### src/rtl/usb_tok_pkg.sv
// Shared definitions for the USB token transmitter: FSM states, field
// widths and the latched request layout.
package usb_tok_pkg;

    localparam int PID_BITS   = 8;
    localparam int FIELD_BITS = 11;
    localparam int CRC_BITS   = 5;
    localparam int CNT_W      = 5;

    // Counter values marking the last cycle/bit of each phase.
    localparam logic [CNT_W-1:0] PID_LAST   = CNT_W'(PID_BITS - 1);
    localparam logic [CNT_W-1:0] FIELD_LAST = CNT_W'(FIELD_BITS - 1);
    localparam logic [CNT_W-1:0] CRC_LAST   = CNT_W'(CRC_BITS - 1);

    typedef enum logic [2:0] {
        ST_IDLE     = 3'd0,
        ST_PID      = 3'd1,
        ST_FEED     = 3'd2,
        ST_WAIT_CRC = 3'd3,
        ST_CRC      = 3'd4,
        ST_REL      = 3'd5
    } tok_state_e;

    typedef struct packed {
        logic [3:0] pid;
        logic [6:0] addr;
        logic [3:0] endp;
    } tok_fields_t;

    // PID byte as it goes on the wire: pid[0] first, ~pid[3] last.
    function automatic logic [PID_BITS-1:0] pid_byte(input logic [3:0] pid);
        return {~pid, pid};
    endfunction

endpackage

### src/rtl/token_tx_fsm.sv
// Token transmit sequencer: state register plus next-state and output
// decode. The phase counter lives in the parent; this block tells it when
// to advance, and exposes current/next state so the parent can clear the
// counter on every state entry.
module token_tx_fsm
    import usb_tok_pkg::*;
#(
    parameter int TIMEOUT = 16
) (
    input  logic             clk,
    input  logic             rst_n,
    input  logic             tok_valid_i,
    input  tok_fields_t      fields_i,
    input  logic [CNT_W-1:0] cnt_i,
    input  logic             crc5_out_i,
    input  logic             crc5_ready_i,
    input  logic             crc5_done_i,
    output tok_state_e       state_o,
    output tok_state_e       state_next_o,
    output logic             cnt_inc_o,
    output logic             tok_ready_o,
    output logic             tok_done_o,
    output logic             tok_err_o,
    output logic             tx_bit_o,
    output logic             tx_valid_o,
    output logic             tx_sop_o,
    output logic             tx_eop_o,
    output logic             crc5_start_o,
    output logic             crc_s_in_o,
    output logic             crc5_rec_o
);

    // TIMEOUT must fit the 5-bit phase counter (1..31).
    localparam logic [CNT_W-1:0] TIMEOUT_CNT = CNT_W'(TIMEOUT);

    tok_state_e state_q, state_d;
    logic [PID_BITS-1:0]   pid_vec;
    logic [FIELD_BITS-1:0] fld_vec;

    assign pid_vec      = pid_byte(fields_i.pid);
    assign fld_vec      = {fields_i.endp, fields_i.addr};
    assign state_o      = state_q;
    assign state_next_o = state_d;

    // State register; reset lands in IDLE from any state, mid-token included.
    always_ff @(posedge clk or negedge rst_n) begin
        if (!rst_n) begin
            state_q <= ST_IDLE;
        end else begin
            state_q <= state_d;
        end
    end

    // Next-state and output decode; every output defaults low each cycle.
    always_comb begin
        state_d      = state_q;
        cnt_inc_o    = 1'b0;
        tok_ready_o  = 1'b0;
        tok_done_o   = 1'b0;
        tok_err_o    = 1'b0;
        tx_bit_o     = 1'b0;
        tx_valid_o   = 1'b0;
        tx_sop_o     = 1'b0;
        tx_eop_o     = 1'b0;
        crc5_start_o = 1'b0;
        crc_s_in_o   = 1'b0;
        crc5_rec_o   = 1'b0;
        case (state_q)
            ST_IDLE: begin
                tok_ready_o = 1'b1;
                if (tok_valid_i) begin
                    state_d = ST_PID;
                end
            end
            ST_PID: begin
                tx_valid_o = 1'b1;
                tx_bit_o   = pid_vec[cnt_i[2:0]];
                tx_sop_o   = (cnt_i == '0);
                cnt_inc_o  = 1'b1;
                if (cnt_i == PID_LAST) begin
                    // Start the CRC engine so it is primed for the first field bit.
                    crc5_start_o = 1'b1;
                    state_d      = ST_FEED;
                end
            end
            ST_FEED: begin
                tx_valid_o = 1'b1;
                tx_bit_o   = fld_vec[cnt_i[3:0]];
                crc_s_in_o = fld_vec[cnt_i[3:0]];
                cnt_inc_o  = 1'b1;
                if (cnt_i == FIELD_LAST) begin
                    state_d = ST_WAIT_CRC;
                end
            end
            ST_WAIT_CRC: begin
                cnt_inc_o = 1'b1;
                if (crc5_ready_i) begin
                    state_d = ST_CRC;
                end else if (cnt_i == TIMEOUT_CNT) begin
                    tok_err_o = 1'b1;
                    state_d   = ST_IDLE;
                end
            end
            ST_CRC: begin
                // The engine paces the CRC bits; a low ready simply stalls.
                tx_bit_o   = crc5_out_i;
                tx_valid_o = crc5_ready_i;
                if (crc5_ready_i) begin
                    cnt_inc_o = 1'b1;
                    if (cnt_i == CRC_LAST) begin
                        tx_eop_o = 1'b1;
                        state_d  = ST_REL;
                    end
                end
            end
            ST_REL: begin
                if (crc5_done_i) begin
                    crc5_rec_o = 1'b1;
                    tok_done_o = 1'b1;
                    state_d    = ST_IDLE;
                end
            end
            default: begin
                state_d = ST_IDLE;
            end
        endcase
    end

endmodule

### src/rtl/token_tx_ctrl.sv
// USB token transmitter top: latches the request, owns the phase counter
// and wires the sequencer to the serial line and the external CRC5 engine.
//
// Request handshake: a token is accepted on a rising edge where tok_valid
// and tok_ready are both high. tok_ready is high only while idle, so
// tok_valid is ignored for the whole token; the latched fields then stay
// constant until the next acceptance.
module token_tx_ctrl
    import usb_tok_pkg::*;
#(
    parameter int TIMEOUT = 16
) (
    input  logic       clk,
    input  logic       rst_n,
    input  logic       tok_valid,
    input  logic [3:0] tok_pid,
    input  logic [6:0] tok_addr,
    input  logic [3:0] tok_endp,
    output logic       tok_ready,
    output logic       tok_done,
    output logic       tok_err,
    output logic       tx_bit,
    output logic       tx_valid,
    output logic       tx_sop,
    output logic       tx_eop,
    output logic       crc5_start,
    output logic       crc_s_in,
    output logic       crc5_rec,
    input  logic       crc5_out,
    input  logic       crc5_ready,
    input  logic       crc5_done
);

    tok_fields_t      fields_q, fields_d;
    logic [CNT_W-1:0] cnt_q, cnt_d;
    tok_state_e       state_q, state_d;
    logic             cnt_inc;
    logic             tok_ready_w;

    token_tx_fsm #(
        .TIMEOUT(TIMEOUT)
    ) u_fsm (
        .clk         (clk),
        .rst_n       (rst_n),
        .tok_valid_i (tok_valid),
        .fields_i    (fields_q),
        .cnt_i       (cnt_q),
        .crc5_out_i  (crc5_out),
        .crc5_ready_i(crc5_ready),
        .crc5_done_i (crc5_done),
        .state_o     (state_q),
        .state_next_o(state_d),
        .cnt_inc_o   (cnt_inc),
        .tok_ready_o (tok_ready_w),
        .tok_done_o  (tok_done),
        .tok_err_o   (tok_err),
        .tx_bit_o    (tx_bit),
        .tx_valid_o  (tx_valid),
        .tx_sop_o    (tx_sop),
        .tx_eop_o    (tx_eop),
        .crc5_start_o(crc5_start),
        .crc_s_in_o  (crc_s_in),
        .crc5_rec_o  (crc5_rec)
    );

    assign tok_ready = tok_ready_w;

    // Capture the request fields only on an accepted handshake.
    always_comb begin
        fields_d = fields_q;
        if (tok_valid && tok_ready_w) begin
            fields_d = {tok_pid, tok_addr, tok_endp};
        end
    end

    // Phase counter: zero on every state entry, otherwise advance on request.
    always_comb begin
        cnt_d = cnt_q;
        if (state_d != state_q) begin
            cnt_d = '0;
        end else if (cnt_inc) begin
            cnt_d = cnt_q + CNT_W'(1);
        end
    end

    // Field and counter registers, cleared asynchronously by reset.
    always_ff @(posedge clk or negedge rst_n) begin
        if (!rst_n) begin
            fields_q <= '0;
            cnt_q    <= '0;
        end else begin
            fields_q <= fields_d;
            cnt_q    <= cnt_d;
        end
    end

endmodule

### config.mk
export PLATFORM = ihp-sg13g2
export DESIGN_NAME = token_tx_ctrl
export DESIGN_NICKNAME = d
export VERILOG_FILES = /design/src/rtl/usb_tok_pkg.sv /design/src/rtl/token_tx_fsm.sv /design/src/rtl/token_tx_ctrl.sv
export SDC_FILE = /design/constraint.sdc
export NUM_CORES = 1
export LEC_CHECK = 0
export ABC_AREA = 1
export BUFFER_PORTS_ARGS = -buffer_cell sg13g2_buf_4
export CAP_MARGIN = 0
export CELL_PAD_IN_SITES_DETAIL_PLACEMENT = 0
export CELL_PAD_IN_SITES_GLOBAL_PLACEMENT = 1
export CORE_MARGIN = 20
export CORE_UTILIZATION = 42
export DETAILED_ROUTE_END_ITERATION = 8
export PLACE_DENSITY_LB_ADDON = 0.15
export SLEW_MARGIN = 10
export SYNTH_ARGS = -nofsm -noshare
export SYNTH_HDL_FRONTEND = slang
export SYNTH_SLANG_ARGS = --single-unit
### constraint.sdc
create_clock -name clk -period 1.3 [get_ports clk]
set_input_delay 0.065 -clock clk [delete_from_list [all_inputs] [get_ports clk]]
set_output_delay 0.065 -clock clk [all_outputs]
set_load 0.01 [all_outputs]
Yosys cells after proc, flatten, opt, wreduce, memory -nomap -nowiden --
Cells that the tools add are included.
Word-level totals: latch bits 0, memories kept 0, flip-flop bits (word level) 23, input bits 21, bits in read-only memories 0, word-level logic and storage cells 57, memory bits (writable) 0, output and inout port bits 10
Operators by class: equal/unequal tests 10, reduce and logical (&&, ||, !) cells 6, divide/modulo/power cells 0, shift operators 0, add/subtract/negate cells 1, bitwise logic cells 1, mux-type cells 32, multipliers 0, order comparisons 2
Operator list (number):
- 3-bit 2-to-1 mux | 8
- 3-bit one-hot mux with 6 select lines | 1
- 1-bit 2-to-1 mux | 16
- 5-bit by 3-bit == test with 1-bit output (second input constant) | 2
- 5-bit 2-to-1 mux | 2
- 3-bit by 2-bit == test with 1-bit output (second input constant) | 2
- 3-bit == test (second input constant) | 2
- 5-bit by 1-bit adder with 5-bit output (second input constant) | 1
- 5-bit by 4-bit == test with 1-bit output (second input constant) | 1
- 5-bit == test (second input constant) | 1
- 5-bit zero test | 1
- 4-bit by 5-bit < comparator with 1-bit output (second input constant) | 1
- 1-bit binary-select mux with 4-bit select | 1
- 3-bit by 4-bit < comparator with 1-bit output (second input constant) | 1
- 4-bit inverter | 1
- 1-bit one-hot mux with 2 select lines | 2
- 1-bit binary-select mux with 3-bit select | 1
- 3-bit by 1-bit == test with 1-bit output (second input constant) | 1
- 3-bit zero test | 1
- 3-bit != test | 1
- 1-bit one-hot mux with 3 select lines | 1
- 3-bit OR reduction | 1
- 2-bit nonzero test | 1
- 2-bit OR reduction | 1
- 1-bit logical AND | 1

Depth between registers and ports, before layout --
Gate-level depths: netlist (run 1).
depth in word-level cells 6, gate-level depth with buffers 10, gate-level depth less buffers 9

Hierarchy --
Synthesis (run 1) repeated with hierarchy kept, for this count alone.
Unflattened totals: cells, all modules 154, area, all modules 2431.3 µm²
Modules (own cells, without submodules):
- token_tx_ctrl | area an instance 1478.7 µm², cells an instance 60, seq. area each 979.8 µm², times used 1
- token_tx_fsm | area an instance 952.6 µm², cells an instance 94, seq. area each 147.0 µm², times used 1

Least setup slack after synthesis (run 1) --
Ideal clock, no wire load.
kind reg-to-reg, start point register u_fsm.state_q[1], in the netlist u_fsm.state_o[1], end point register cnt_q[4], setup time 130 ps, required time 1170 ps, cell stages (with the launch flop) 9, arrival time 856 ps, slack 314 ps, cell sequence dfrbpq_1 -> buf_8 -> nor2_2 -> nand3_1 -> o21ai_1 -> nand2_2 -> nor2_2 -> xnor2_1 -> nor3_1
Between the ends: cells in the longest elaborated chain, start to end 5, elaborated cells on any way between the ends 20, those cells by class 6 x eq/ne; 11 x mux; 3 x reduce/logical
RTL lines:
- start: declaration | RTL line token_tx_fsm.sv:36 | tok_state_e state_q, state_d;
- start signal: assignment | RTL line token_tx_fsm.sv:50 | state_q <= state_d;
- 3-bit 2-to-1 mux (on tied branches) | RTL line token_tx_fsm.sv:110, token_tx_fsm.sv:99
- 3-bit 2-to-1 mux (on tied branches) | RTL line token_tx_fsm.sv:108, token_tx_fsm.sv:97
- 3-bit one-hot mux with 6 select lines | RTL line token_tx_fsm.sv:68 | case (state_q)
- 3-bit != test | RTL line token_tx_ctrl.sv:79 | if (state_d != state_q) begin
- 5-bit 2-to-1 mux / 2-bit nonzero test (equally long branches)
- end signal: assignment | RTL line token_tx_ctrl.sv:93 | cnt_q <= cnt_d;
- end: declaration | RTL line token_tx_ctrl.sv:35 | logic [CNT_W-1:0] cnt_q, cnt_d;
Parallel ways exist; a longest one is shown, timed or not. A chain may end at the register's enable or synchronous reset.

Worst setup path in the final report (run 1) --
start point register u_fsm.state_q[0], in the netlist u_fsm.state_o[0], end point output port tx_bit
Between the ends: cells in the longest elaborated chain, start to end 2, elaborated cells on any way between the ends 4, those cells by class 3 x eq/ne; 1 x mux
RTL lines:
- 3-bit == test, or another cell as far along | RTL line token_tx_fsm.sv:68
- 1-bit one-hot mux with 3 select lines (*) | RTL line token_tx_fsm.sv:68
- end: declaration | RTL line token_tx_ctrl.sv:22 | output logic tx_bit,
Mark *: on every way between the ends. The rest lies on a longest branch, timed or not.

==> results of run 1 <==
-- critical path: stages (launching register included) --
cell	delay [ns]
dfrbpq_2	0.23
inv_1	0.09
nor3_1	0.14
inv_1	0.12
nor3_1	0.13
nor2_1	0.05
nand2_1	0.04
buf_4	0.09
-- cell families (layout without fill, tap and decap cells) --
| group | Yosys count | after routing | share of synthesized area |
|---|---|---|---|
| and+or+nand+nor | 79 | 79 | 0.285 |
| DFF | 23 | 23 | 0.475 |
| buffers and inverters | 22 | 62 | 0.0696 |
| muxes | 15 | 15 | 0.115 |
| AOI/OAI and AO/OA | 9 | 9 | 0.0374 |
| xor gates and xnor gates | 3 | 3 | 0.0184 |
-- state kept, by name, indices dropped and copies added, names as in the netlist --
signal / flops
cnt_q: 5
fields_q: 15
u_fsm.state_o: 3
-- layout make-up --
class                      instances  area share
inverter                          18      0.0350
multi-input combinational        106       0.377
clock buffer                       5      0.0250
clock inverter                     1     0.00188
sequential                        23       0.390
timing repair buffer              38       0.170
-- metal layers --
metal | vias to the layer above | part of all wire | global-route usage
Metal1 | 597 | - | -
Metal5 | - | 0 | 0
Metal2 | 463 | 0.53 | 0.122
Metal4 | 0 | 0.012 | 0
Metal3 | 10 | 0.46 | 0.0809
-- placed cells by master, fill, tap and decap left out --
cell / n
buf_4: 35
dfrbpq_1: 20
nand2_1: 18
inv_1: 17
nor2_1: 15
mux2_1: 15
nand3_1: 14
nor3_1: 9
buf_1: 8
nor2_2: 6
nand2_2: 5
a22oi_1: 4
nor2b_1: 4
a21oi_1: 3
and2_1: 3
xnor2_1: 3
dfrbpq_2: 3
inv_2: 2
nor4_1: 2
o21ai_1: 2
nand2b_1: 1
nand4_1: 1
nor3_2: 1
-- stage by stage --
| stage | setup WS [ns] | utilization | power, mW |
|---|---|---|---|
| after floorplan | 0.314 | - | 2.14 |
| after global placement | 0.101 | 0.522 | 2.43 |
| after detailed placement | 0.0960 | 0.522 | 2.43 |
| after CTS | 0.0402 | 0.537 | 2.74 |
| after global routing | 0.0273 | 0.539 | 2.91 |
| final | 0.154 | 0.539 | 2.73 |
-- power by group through the flow --
stage,clock [mW],combinational (mW),sequential (mW)
5_1_grt,0.335,1.02,1.55
2_1_floorplan,0,0.669,1.47
3_3_place_gp,0,0.908,1.52
3_5_place_dp,0,0.911,1.52
6_report,0.294,0.913,1.52
4_1_cts,0.312,0.915,1.51
-- worst max path at each step --
stage               cells after the start              from        to
floorplan                               8  u_fsm.state_o[1]  cnt_q[4]
global placement                        8  u_fsm.state_o[0]  cnt_q[0]
detailed placement                      8  u_fsm.state_o[0]  cnt_q[2]
CTS                                     9          cnt_q[1]    tx_bit
global route                           10          cnt_q[1]    tx_bit
finish                                  7  u_fsm.state_o[0]    tx_bit
-- repair_timing --
action | in CTS | in global routing
resized for setup | 0 | 7
setup endpoints to repair | 0 | 8
hold buffers | 0 | 0
==> key figures, run 1 <==
Timing
  • Fin crit period: 1.15 ns
  • Hold Violations, Final: 0
  • Final Cycle Share: 0.881
  • Clk_skew: 0.00824 ns
  • Setup violators final: 0
  • Hold WS: between 0.05 and 0.06 ns
  • Fmax: 873 MHz
  • Final slew viol count: 0
  • Worst-Margin Slew: 0.251 ns
  • RSZ-0062 raised after global routing: false
  • Max-fanout violation count: 0
  • Rel. slew slack: 0.900
  • Final setup TNS: 0 ns

Synth
  • Yosys top cell by area: dfrbpq_1
  • Flop and latch count out of synthesis: 23
  • Avg Synthesized Cell Area: 15.7 um2
  • Gate Count Post-Synth: 151
  • Share of the synthesized area in the top cell type: 0.475
  • Register area share after synthesis: 0.475
  • Most frequent cell after synthesis: dfrbpq_1
  • Top_reg_cell synth: dfrbpq_1
  • Yosys cell types: 23
  • Synthesized area: roughly 2400 um2
  • Synth top area cells: dfrbpq_1, mux2_1, nand2_1
  • Top post-synthesis cells by count: dfrbpq_1, nand2_1, nor2_1
  • YS warnings: 1
  • Syn nets: 172

Setup path
  • Crit Path Category: flop to output port
  • Reg2reg start: u_fsm.state_o[1]
  • R2r setup slk: 0.16 ns
  • Arrival @ worst endpoint: approximately 1.1 ns
  • Reg2Reg Depth: 7
  • CP Launch Type: flop
  • WP data required: 1.24 ns
  • Crit. End Element: output port
  • Capture point of the worst reg-to-reg path: cnt_q[4]
  • Crit Path Max Fanout: 6

Route
  • Wire length on Metal4: 53 um
  • Vias: ~1100
  • Avg WL per Cell: around 23 um
  • Vias per inst: 5.60
  • Iter 0 DRT Violations: 65
  • Metal3 WL: 1980 um
  • Routed WL: ~4300 um
  • First-pass detailed-route iteration total: 4
  • Drc violations: 0
  • WL Metal2: approximately 2300 um
  • Antenna-violating nets left: 0

Final layout
  • Register area: 1130 um2
  • ANT cells: 0
  • Filler instances: 308
  • Layout area overhead: 22.3%
  • Ratio of cells with drive above 1 in the final layout: 0.272
  • Multi-input combinational cell area: around 1100 um2
  • Nets@finish: 213
  • Fin area: about 2900 um2
  • Finished Layout Cells: 191

Power and ir drop
  • P_int: around 2.0 mW
  • P_leak: 172 nW
  • Clock group share of total power: 0.108
  • Comb pwr share: 0.335
  • Seq pwr share: 0.558
  • P per Cell Area: 941 nW/um2
  • NetSw: 730 uW
  • Maximum vdd drop: ~7.2 mV
  • Sw Share: 0.268

Clock tree
  • Clock Latency Late Sink: between 0.15 and 0.2 ns
  • Clk sinks: 23
  • Clock buffer depth: 2
  • Clock-pin slew on the worst setup and hold paths: roughly 0.05 ns
  • Inserted Clock Buffers: 5
  • H-tree Lvls: 2
  • CTS Root Cell: buf_4
  • Setup repair bufs after CTS: 0
  • TritonCTS clock tree: done

Die
  • Starting Density: 0.441
  • Rows: 19
  • Core ar.: between 5000 and 6000 um2
  • Die width: around 120 um
  • I/O pin cnt: 31
  • Die Height: roughly 120 um
  • Well Taps: 0
  • Die Footprint: about 13000 um2

Placement
  • Placed instance area: between 2000 and 3000 um2
  • Detailed Place HPWL: 3570 um
  • Placed Cells: between 150 and 200
  • Buffers on Ports: 30
  • Routability congestion estimate: 0.506

Run status
  • Status: complete, no violations

Worst hold path
  • Cell depth of the worst hold path: 2
  • Worst min-delay path class: input port to flop
  • HP Start: tok_endp[2]
  • Hold EP: fields_q[2]

GRT
  • Overflow after GRT: 0
  • Initial antenna violation count: 0
  • Wire length of the first global-routing pass: 6870 um
  • Largest net degree at the start of global routing: 9
  • GRT Overall Usage: 0.0496
  • Number of global-route vias before repair: roughly 1100

Flow run
  • Maxcap violations: 0
Power figures use the tool's default switching activity.
==> run 2: changes to the inputs <==
- MAX_ROUTING_LAYER: not set -> Metal4
==> run 2 against run 1 <==
Against the previous run: final area unchanged; non-clock buffer count unchanged; first-iteration DRC count up 4.6%; critical path type is now flop to flop.
==> key figures, run 2 (synthesized netlist as in run 1, its figures left out) <==
Route
  • Avg WL per Cell: 22.6 um (+0.12%)
  • Routed WL: 4320 um (+0.12%)
  • Drc violations: 0 (unchanged)
  • Vias per inst: 5.71 (+2.0%)
  • Antenna-violating nets left: 0 (unchanged)
  • Iter 0 DRT Violations: 68 (+4.6%)
  • First-pass detailed-route iteration total: 4 (unchanged)
  • Vias: 1091 (+2.0%)

Power and ir drop
  • P per Cell Area: 940 nW/um2 (about the same)
  • P_leak: 172 nW (unchanged)
  • Maximum vdd drop: 7.12 mV (-0.60%)
  • Power, Total: 2.73 mW (about the same)

Clock tree
  • Clock-pin slew on the worst setup and hold paths: 0.05 ns (about the same)
  • Clk sinks: 23 (unchanged)
  • CTS Root Cell: buf_4
  • Inserted Clock Buffers: 5 (unchanged)
  • Clock Latency Late Sink: 0.19 ns (about the same)
  • H-tree Lvls: 2 (unchanged)
  • Setup repair bufs after CTS: 0 (unchanged)
  • Clock buffer depth: 2 (unchanged)
  • TritonCTS clock tree: done

Timing
  • Clk_skew: 0.00896 ns (+0.000714 ns)
  • Final setup TNS: 0 ns (unchanged)
  • RSZ-0062 raised after global routing: false
  • Max-fanout violation count: 0 (unchanged)
  • Worst-Margin Slew: 0.251 ns (-0.000102 ns)
  • Fmax: 870 MHz (-0.29%)
  • Setup violators final: 0 (unchanged)
  • Final Cycle Share: 0.884 (+0.00254)
  • Hold Violations, Final: 0 (unchanged)
  • Fin crit period: 1.15 ns (+0.00331 ns)
  • Rel. slew slack: 0.900 (about the same)
  • Final slew viol count: 0 (unchanged)

Placement
  • Routability congestion estimate: 0.625 (+24%)
  • Buffers on Ports: 30 (unchanged)
  • Detailed Place HPWL: 3570 um (unchanged)
  • Placed Cells: 186 (unchanged)

Die
  • I/O pin cnt: 31 (unchanged)
  • Starting Density: 0.441 (unchanged)
  • Well Taps: 0 (unchanged)
  • Die Footprint: 13300 um2 (unchanged)
  • Die width: 115 um (unchanged)
  • Rows: 19 (unchanged)
  • Die Height: 115 um (unchanged)
  • Core ar.: 5380 um2 (unchanged)

Final layout
  • Layout area overhead: 22.3% (unchanged)
  • Top reg by flops: fields_q
  • Finished Layout Cells: 191 (unchanged)
  • Ratio of cells with drive above 1 in the final layout: 0.272 (unchanged)
  • Max reg flops: 15 (unchanged)
  • Most common cell after layout, fill and taps aside: buf_4
  • Most frequent cells in the layout: buf_4, dfrbpq_1, nand2_1
  • ANT cells: 0 (unchanged)
  • Nets@finish: 213 (unchanged)

Setup path
  • Crit Path Category: flop to flop
  • Reg2reg start: u_fsm.state_o[1]
  • Crit Path Max Fanout: 7 (+1)
  • WP data required: 1.36 ns (+0.12 ns)
  • Crit. End Element: flop
  • Worst setup startpoint: u_fsm.state_o[1]
  • Arrival @ worst endpoint: 1.21 ns (+0.13 ns)
  • CP Launch Type: flop

Worst hold path
  • Worst min-delay path class: input port to flop
  • HP Start: tok_endp[2]

Run status
  • Status: complete, no violations

GRT
  • GRT Overall Usage: 0.0692 (+0.0196)
  • Number of global-route vias before repair: 1147 (-0.17%)
  • Largest net degree at the start of global routing: 9 (unchanged)
  • Wire length of the first global-routing pass: 6900 um (+0.52%)
  • Initial antenna violation count: 0 (unchanged)
  • Overflow after GRT: 0 (unchanged)

Flow run
  • Maxcap violations: 0 (unchanged)
## run 2: path summary, 6_finish.rpt
path,end,slack (ns),cells past startpoint
setup / recovery,cnt_q[4],0.15,7
hold / removal,fields_q[2],0.06,2
hold reg to reg,fields_q[3],0.32,1
setup reg to reg,cnt_q[4],0.15,7
min in group asynchronous,fields_q[13],0.07,1
max in group asynchronous,cnt_q[0],0.92,2
## run 2: cell type report
cell class                      count  area [um2]
Fill cell                         308        2480
Clock inverter                      1        5.44
Inverter                           18         102
Sequential cell                    23        1130
Multi-Input combinational cell    106        1090
Timing Repair Buffer               38         494
Clock buffer                        5        72.6
## run 2: where the power goes
group	switching [mW]	internal [mW]	total [mW]
Sequential	0.146	1.37	1.52
Combinational	0.432	0.478	0.910
Clock	0.151	0.144	0.295
## run 2: timing repair
item / 4_1_cts / 5_1_grt
endpoints found under the setup margin: 0 / 8
gates resized for setup: 0 / 7
hold endpoints to repair: 0 / 0
hold buffers: 0 / 0
## run 2: metal layers
metal   routed length [um]  vias to the layer above  global-route usage
Metal5                   0                        -                   -
Metal4                  74                        0                   0
Metal3                1990                       11              0.0806
Metal2                2250                      481               0.123
Metal1                   -                      599                   -
## run 2: critical path, stage by stage, from the launching register on
cell	delay [ns]
dfrbpq_1	0.25
nor2_2	0.11
nand3_1	0.14
o21ai_1	0.16
nand2_2	0.13
nor2_2	0.07
xnor2_1	0.07
nor3_1	0.09
## run 2: through the flow
| stage | hold slack (ns) | instance area, um2 | utilization | worst slack, ns |
|---|---|---|---|---|
| after floorplan | 0.162 | 2370 | - | 0.314 |
| after global placement | 0.259 | 2810 | 0.522 | 0.101 |
| after detailed placement | 0.260 | 2810 | 0.522 | 0.0960 |
| after CTS | 0.0464 | 2890 | 0.537 | 0.0402 |
| after global routing | 0.0392 | 2900 | 0.539 | 0.0259 |
| final | 0.0591 | 2900 | 0.539 | 0.151 |
